**src/rtl/chess_eval_pkg.sv**
```systemverilog
// Shared board-evaluation definitions: square geometry, scan FSM states and
// the vertical mirror used to view the board from black's side.
package chess_eval_pkg;

    localparam int NUM_SQ = 64;
    localparam int SQ_W   = 6;

    typedef enum logic [1:0] {
        IDLE = 2'd0,
        SCAN = 2'd1,
        RESP = 2'd2
    } state_t;

    // Flip rank (a1 <-> a8); the file is unchanged.
    function automatic logic [SQ_W-1:0] mirror_sq(input logic [SQ_W-1:0] sq);
        return sq ^ SQ_W'(56);
    endfunction

endpackage

```
**src/rtl/pst_table_ram.sv**
```systemverilog
// Piece-square table storage: NUM_TABLES x 64 signed entries, one synchronous
// write port and 2*LANES asynchronous read ports that share one table select.
// A table select outside 0..NUM_TABLES-1 reads as zero on every port.
module pst_table_ram
    import chess_eval_pkg::*;
#(
    parameter int NUM_TABLES = 6,
    parameter int VAL_W      = 6,
    parameter int LANES      = 4,
    parameter int TBL_W      = 3
) (
    input  logic                         clk,
    input  logic                         we,
    input  logic [TBL_W-1:0]             wr_table,
    input  logic [SQ_W-1:0]              wr_sq,
    input  logic [VAL_W-1:0]             wr_data,
    input  logic [TBL_W-1:0]             rd_table,
    input  logic [LANES-1:0][SQ_W-1:0]   white_sq,
    input  logic [LANES-1:0][SQ_W-1:0]   black_sq,
    output logic [LANES-1:0][VAL_W-1:0]  white_val,
    output logic [LANES-1:0][VAL_W-1:0]  black_val
);

    // Storage only: contents are deliberately not reset so tuning survives rst_n.
    logic [VAL_W-1:0] mem [NUM_TABLES][NUM_SQ];

    logic wr_ok;
    logic rd_ok;

    assign wr_ok = (32'(wr_table) < 32'(NUM_TABLES));
    assign rd_ok = (32'(rd_table) < 32'(NUM_TABLES));

    // Commit a table entry; out-of-range table selects are ignored.
    always_ff @(posedge clk) begin
        if (we && wr_ok) begin
            mem[wr_table][wr_sq] <= wr_data;
        end
    end

    genvar gi;
    generate
        for (gi = 0; gi < LANES; gi++) begin : g_rd
            assign white_val[gi] = rd_ok ? mem[rd_table][white_sq[gi]] : '0;
            assign black_val[gi] = rd_ok ? mem[rd_table][black_sq[gi]] : '0;
        end
    endgenerate

endmodule

```
**src/rtl/pst_scan_eval.sv**
```systemverilog
// Sequential piece-square evaluator: scans LANES squares per cycle over a
// captured pair of occupancy bitboards and returns white minus black, with
// black squares looked up through the vertical mirror.
module pst_scan_eval
    import chess_eval_pkg::*;
#(
    parameter int NUM_TABLES = 6,
    parameter int VAL_W      = 6,
    parameter int LANES      = 4,
    parameter int SCORE_W    = 16,
    localparam int TBL_W     = (NUM_TABLES > 1) ? $clog2(NUM_TABLES) : 1
) (
    input  logic                      clk,
    input  logic                      rst_n,
    input  logic                      wr_en,
    input  logic [TBL_W-1:0]          wr_table,
    input  logic [SQ_W-1:0]           wr_sq,
    input  logic signed [VAL_W-1:0]   wr_data,
    output logic                      wr_drop,
    input  logic                      req_valid,
    output logic                      req_ready,
    input  logic [TBL_W-1:0]          req_table,
    input  logic [NUM_SQ-1:0]         req_white_bb,
    input  logic [NUM_SQ-1:0]         req_black_bb,
    output logic                      rsp_valid,
    input  logic                      rsp_ready,
    output logic signed [SCORE_W-1:0] rsp_score,
    output logic                      busy
);

    localparam int NUM_GRP = NUM_SQ / LANES;
    localparam int GRP_W   = (NUM_GRP > 1) ? $clog2(NUM_GRP) : 1;

    state_t                      state_reg, state_next;
    logic [GRP_W-1:0]            grp_reg;
    logic [NUM_SQ-1:0]           white_reg;
    logic [NUM_SQ-1:0]           black_reg;
    logic [TBL_W-1:0]            table_reg;
    logic signed [SCORE_W-1:0]   acc_reg;
    logic signed [SCORE_W-1:0]   delta;
    logic                        tbl_we;
    logic                        accept;
    logic                        last_grp;

    logic [LANES-1:0][SQ_W-1:0]          white_sq;
    logic [LANES-1:0][SQ_W-1:0]          black_sq;
    logic [LANES-1:0][VAL_W-1:0]         white_val;
    logic [LANES-1:0][VAL_W-1:0]         black_val;
    logic signed [SCORE_W-1:0]           lane_term [LANES];

    assign accept   = req_valid && (state_reg == IDLE);
    assign last_grp = (grp_reg == GRP_W'(NUM_GRP - 1));

    pst_table_ram #(
        .NUM_TABLES (NUM_TABLES),
        .VAL_W      (VAL_W),
        .LANES      (LANES),
        .TBL_W      (TBL_W)
    ) u_ram (
        .clk       (clk),
        .we        (tbl_we),
        .wr_table  (wr_table),
        .wr_sq     (wr_sq),
        .wr_data   (wr_data),
        .rd_table  (table_reg),
        .white_sq  (white_sq),
        .black_sq  (black_sq),
        .white_val (white_val),
        .black_val (black_val)
    );

    // The captured bitboards shift down by LANES each scan cycle, so lane gi
    // always looks at bit gi while the square index comes from the group count.
    genvar gi;
    generate
        for (gi = 0; gi < LANES; gi++) begin : g_lane
            logic signed [SCORE_W-1:0] w_ext;
            logic signed [SCORE_W-1:0] b_ext;
            assign white_sq[gi] = SQ_W'(int'(grp_reg) * LANES + gi);
            assign black_sq[gi] = mirror_sq(white_sq[gi]);
            assign w_ext = {{(SCORE_W-VAL_W){white_val[gi][VAL_W-1]}}, white_val[gi]};
            assign b_ext = {{(SCORE_W-VAL_W){black_val[gi][VAL_W-1]}}, black_val[gi]};
            assign lane_term[gi] = (white_reg[gi] ? w_ext : '0) - (black_reg[gi] ? b_ext : '0);
        end
    endgenerate

    // Adder tree: sum of the per-lane contributions for the current group.
    always_comb begin
        delta = '0;
        for (int l = 0; l < LANES; l++) begin
            delta = delta + lane_term[l];
        end
    end

    // FSM state register.
    always_ff @(posedge clk or negedge rst_n) begin
        if (!rst_n) begin
            state_reg <= IDLE;
        end else begin
            state_reg <= state_next;
        end
    end

    // Next-state and handshake outputs; table writes only commit while idle.
    always_comb begin
        state_next = state_reg;
        req_ready  = 1'b0;
        rsp_valid  = 1'b0;
        busy       = 1'b1;
        tbl_we     = 1'b0;
        wr_drop    = 1'b0;
        case (state_reg)
            IDLE: begin
                req_ready = 1'b1;
                busy      = 1'b0;
                tbl_we    = wr_en;
                if (req_valid) begin
                    state_next = SCAN;
                end
            end
            SCAN: begin
                wr_drop = wr_en;
                if (last_grp) begin
                    state_next = RESP;
                end
            end
            RESP: begin
                wr_drop   = wr_en;
                rsp_valid = 1'b1;
                if (rsp_ready) begin
                    state_next = IDLE;
                end
            end
            default: begin
                state_next = IDLE;
            end
        endcase
    end

    // Request capture, lane-group counter and accumulator.
    always_ff @(posedge clk or negedge rst_n) begin
        if (!rst_n) begin
            acc_reg   <= '0;
            grp_reg   <= '0;
            white_reg <= '0;
            black_reg <= '0;
            table_reg <= '0;
        end else if (accept) begin
            acc_reg   <= '0;
            grp_reg   <= '0;
            white_reg <= req_white_bb;
            black_reg <= req_black_bb;
            table_reg <= req_table;
        end else if (state_reg == SCAN) begin
            acc_reg   <= acc_reg + delta;
            grp_reg   <= grp_reg + GRP_W'(1);
            white_reg <= white_reg >> LANES;
            black_reg <= black_reg >> LANES;
        end
    end

    assign rsp_score = acc_reg;

endmodule

```
**config.mk**
```make
export PLATFORM = asap7
export DESIGN_NAME = pst_scan_eval
export DESIGN_NICKNAME = d
export VERILOG_FILES = /design/src/rtl/chess_eval_pkg.sv /design/src/rtl/pst_table_ram.sv /design/src/rtl/pst_scan_eval.sv
export SDC_FILE = /design/constraint.sdc
export NUM_CORES = 2
export LEC_CHECK = 0
export BUFFER_PORTS_ARGS = -buffer_cell BUFx4_ASAP7_75t_R
export CAP_MARGIN = 20
export CORE_MARGIN = 2.5
export CORE_UTILIZATION = 45
export CORNER = TC
export CTS_CLUSTER_SIZE = 8
export DETAILED_ROUTE_END_ITERATION = 10
export PLACE_DENSITY = 0.69
export RECOVER_POWER = 25
export SLEW_MARGIN = 30
export SYNTH_ARGS = -nofsm -noshare
export SYNTH_HDL_FRONTEND = slang
export SYNTH_SLANG_ARGS = --single-unit
```
**constraint.sdc**
```tcl
# times in ps, capacitances in fF
create_clock -name clk -period 1440 [get_ports clk]
set_input_delay 288 -clock clk [delete_from_list [all_inputs] [get_ports clk]]
set_output_delay 288 -clock clk [all_outputs]
set_load 5 [all_outputs]
```
==> reports/metrics.csv <==
stage,metric,value,unit
yosys,ys flop type,DFFHQNx1,
global_route,pin count of the biggest net entering global routing,246,
finish,share of post-route cells with drive strength above 1,17.7,%
setup_path,Critical-path top delay cell,FAx1,
sta,fin crit share,94.5,%
setup_path,worst-path maximum fanout,76,
drt,WL/cell,2.84,µm
sta,final slew viol count,270,
floorplanning,core area,0.00388,mm²
yosys,Cell variety after synth,48,
clocking,root buf cell,BUFx16f,
clocking,CTS tree,done,
drt,WL M4,5350,µm
drt,DRT antenna net count,0,
yosys,Synth Cell Area,0.00176,mm²
setup_path,Worst R2R End,rsp_score[15],
setup_path,CP endpoint kind,flop,
clocking,clock transition at the registers of the reported paths,11,ps
sta,Setup TNS Final,0,ps
finish,max FFs per register,2304,
sta,Max Fclk,735,MHz
global_route,Tot GR Track Use,10.4,%
hold_path,Min-Delay Endpoint,rsp_score[4],
finish,fin area,0.00189,mm²
clocking,clock latency on the worst-skew pair,130,ps
global_route,vias in the first global route,104000,
yosys,post-synthesis sequential area ratio,41.5,%
sta,Fin. Hold Viols,0,
yosys,Synth area leaders,"DFFHQNx1 (38%), AO21x1 (14%), NOR2x1 (12%)",
drt,M2 WL,16000,µm
drt,first-pass detailed-route iteration total,7,
clocking,TritonCTS Buffers,345,
run,Max-cap violations,0,
setup_path,slowest cell delay on critical path,81,ps
sta,Slew headroom,-33.8,%
status,status,"finished, violations left",
placement,DPL Wire Length,24800,µm
setup_path,worst r2r path cells,31,
yosys,ys async rst share,6.23,%
yosys,share of the synthesized area in the top cell type,38.2,%
clocking,# H-tree levels,5,
yosys,YS warnings,1,
sta,Final Skew,13.6,ps
pwr,Leak,1760,nW
global_route,first-pass GRT wire length,61000,µm
sta,min Tclk post-route,1361,ps
drt,via count,121000,
floorplanning,Die Footprint,0.00456,mm²
drt,vias per cell,8.33,
hold_path,Hold Path Stages,2,
pwr,PnR Total Power,0.0126,W
setup_path,worst r2r src,table_reg[0],
finish,"commonest non-fill, non-tap cell in the layout",AO21x1,
finish,n_diodes,0,
status,failing checks,slew limit,
clocking,Max Buffers Root-to-Sink,4,
finish,"commonest cells after routing, fill and taps aside","AO21x1 (2836), NOR2x1 (2335), DFFHQNx1 (2304)",
finish,post-route insts no fill,14600,
floorplanning,die width,67.6,µm
drt,drt total wl,41400,µm
floorplanning,die span in y,67.6,µm
floorplanning,Ports,171,
floorplanning,Initial Utilization,45.4,%
clocking,# clock sinks,2457,
setup_path,Worst setup SP type,flop,
yosys,Mapped Cells,14300,
finish,Filler cells,18700,
drt,DRC,0,
global_route,grt ovf,0,
setup_path,Critical Path AT,1465,ps
pwr,worst vdd rail ir drop,26000,µV
finish,nets,14100,
hold_path,hold crit path type,reg2reg,
yosys,leading area contributor after synthesis,DFFHQNx1,
sta,setup violators final,0,
sta,Slew @ Worst Pin,428,ps
pwr,Power Density,6670,mW/mm²
sta,hold_ws,67.8,ps
finish,Area Growth Syn to Fin,7.47,%
placement,DP Area,0.00172,mm²
setup_path,"setup slack, reg-to-reg",79,ps
placement,dpl cells,14200,
hold_path,hold_sp,rsp_score[4],
sta,RSZ-0062 raised after global routing,false,
placement,Final GP Congestion,0.587,
clocking,Hold Buf Count CTS,0,
yosys,Synth Register Bits,2457,
drt,M3 wire length,19400,µm
yosys,Mean Syn Cell Area,0.123,µm²
setup_path,Critical Path RT,1544,ps
floorplanning,std cell rows,230,
placement,port buffer count,170,
drt,initial DRC count,2757,
setup_path,Crit Path Category,reg2reg,
[metal layers]
layer	vias to the layer above	GRT usage (%)	share of wire, %
M7	-	0.0577	0.070
M6	5	0.00403	0.0024
M5	9	1.26	1.6
M4	631	3.29	13
M3	7331	20.5	47
M2	67300	25.6	39
M1	46100	-	-
[Yosys cell counts, drive strengths merged, types with 13 or more instances]
library cell / number
OR2: 335
AND2: 123
INV: 1206
XNOR2: 31
AO21: 2836
NOR2: 2335
DFFASRHQN: 153
AND4: 20
AND3: 551
BUF: 1345
OA21: 51
AO32: 117
OAI21: 193
OA211: 1115
OR3: 457
NAND2: 972
AOI22: 13
DFFHQN: 2304
FA: 74
[logic make-up after synthesis]
kind of cell | after synthesis | share of synthesized area, %
XOR/XNOR | 43 | 0.393
flip-flops | 2457 | 41.5
AND/OR/NAND/NOR | 4816 | 24.0
AO/OA/AOI/OAI | 4386 | 24.5
other | 1 | 0.00248
adder cells (fa/ha/maj) | 80 | 0.903
buffers and inverters | 2551 | 8.70
[through the flow]
stage                     worst slack, ps  utilization, %
after floorplan                       287               -
after global placement               93.4            44.4
after detailed placement             87.5            44.4
after CTS                            87.9            48.5
after global routing                 64.9            48.8
final                                78.7            48.8
[layout make-up]
type	count	area, µm²	share of cell area, %
tie	153	6.69	0.354
multi-input combinational	9325	878	46.4
inverter	1206	53.1	2.81
clock inverter	19	5.58	0.295
sequential	2457	730	38.6
tap	692	20.2	1.07
timing repair buffer	351	46.4	2.45
clock buffer	382	153	8.07
[how the worst max path moves through the flow]
| stage | cells past startpoint | to | slack [ps] | startpoint |
|---|---|---|---|---|
| finish | 31 | rsp_score[15] | 79 | table_reg[0] |
| global route | 26 | rsp_score[15] | 65 | grp_reg[0] |
| CTS | 26 | rsp_score[15] | 88 | grp_reg[0] |
| detailed placement | 26 | rsp_score[15] | 88 | grp_reg[0] |
| global placement | 26 | rsp_score[15] | 93 | grp_reg[0] |
| floorplan | 31 | rsp_score[15] | 287 | table_reg[0] |
[critical path, delay by kind of cell (launching register included)]
family                     cells  cell delay, ps
AOI/OAI and AO/OA             12             379
buffers and inverters          8             298
adders and majority gates      4             257
and+or+nand+nor                6             165
DFF                            1              73
xor gates and xnor gates       1              52
[report_power, final]
part           leakage (nW)  internal [W]  switching, W
sequential              514       0.00227     0.0000687
combinational           990       0.00354       0.00342
clock                   253       0.00240      0.000925
[repair_timing]
item,CTS,global route
setup endpoints to repair,0,1
resized for setup,0,1
setup buffers,0,1
(Power assumes the default switching activity.)
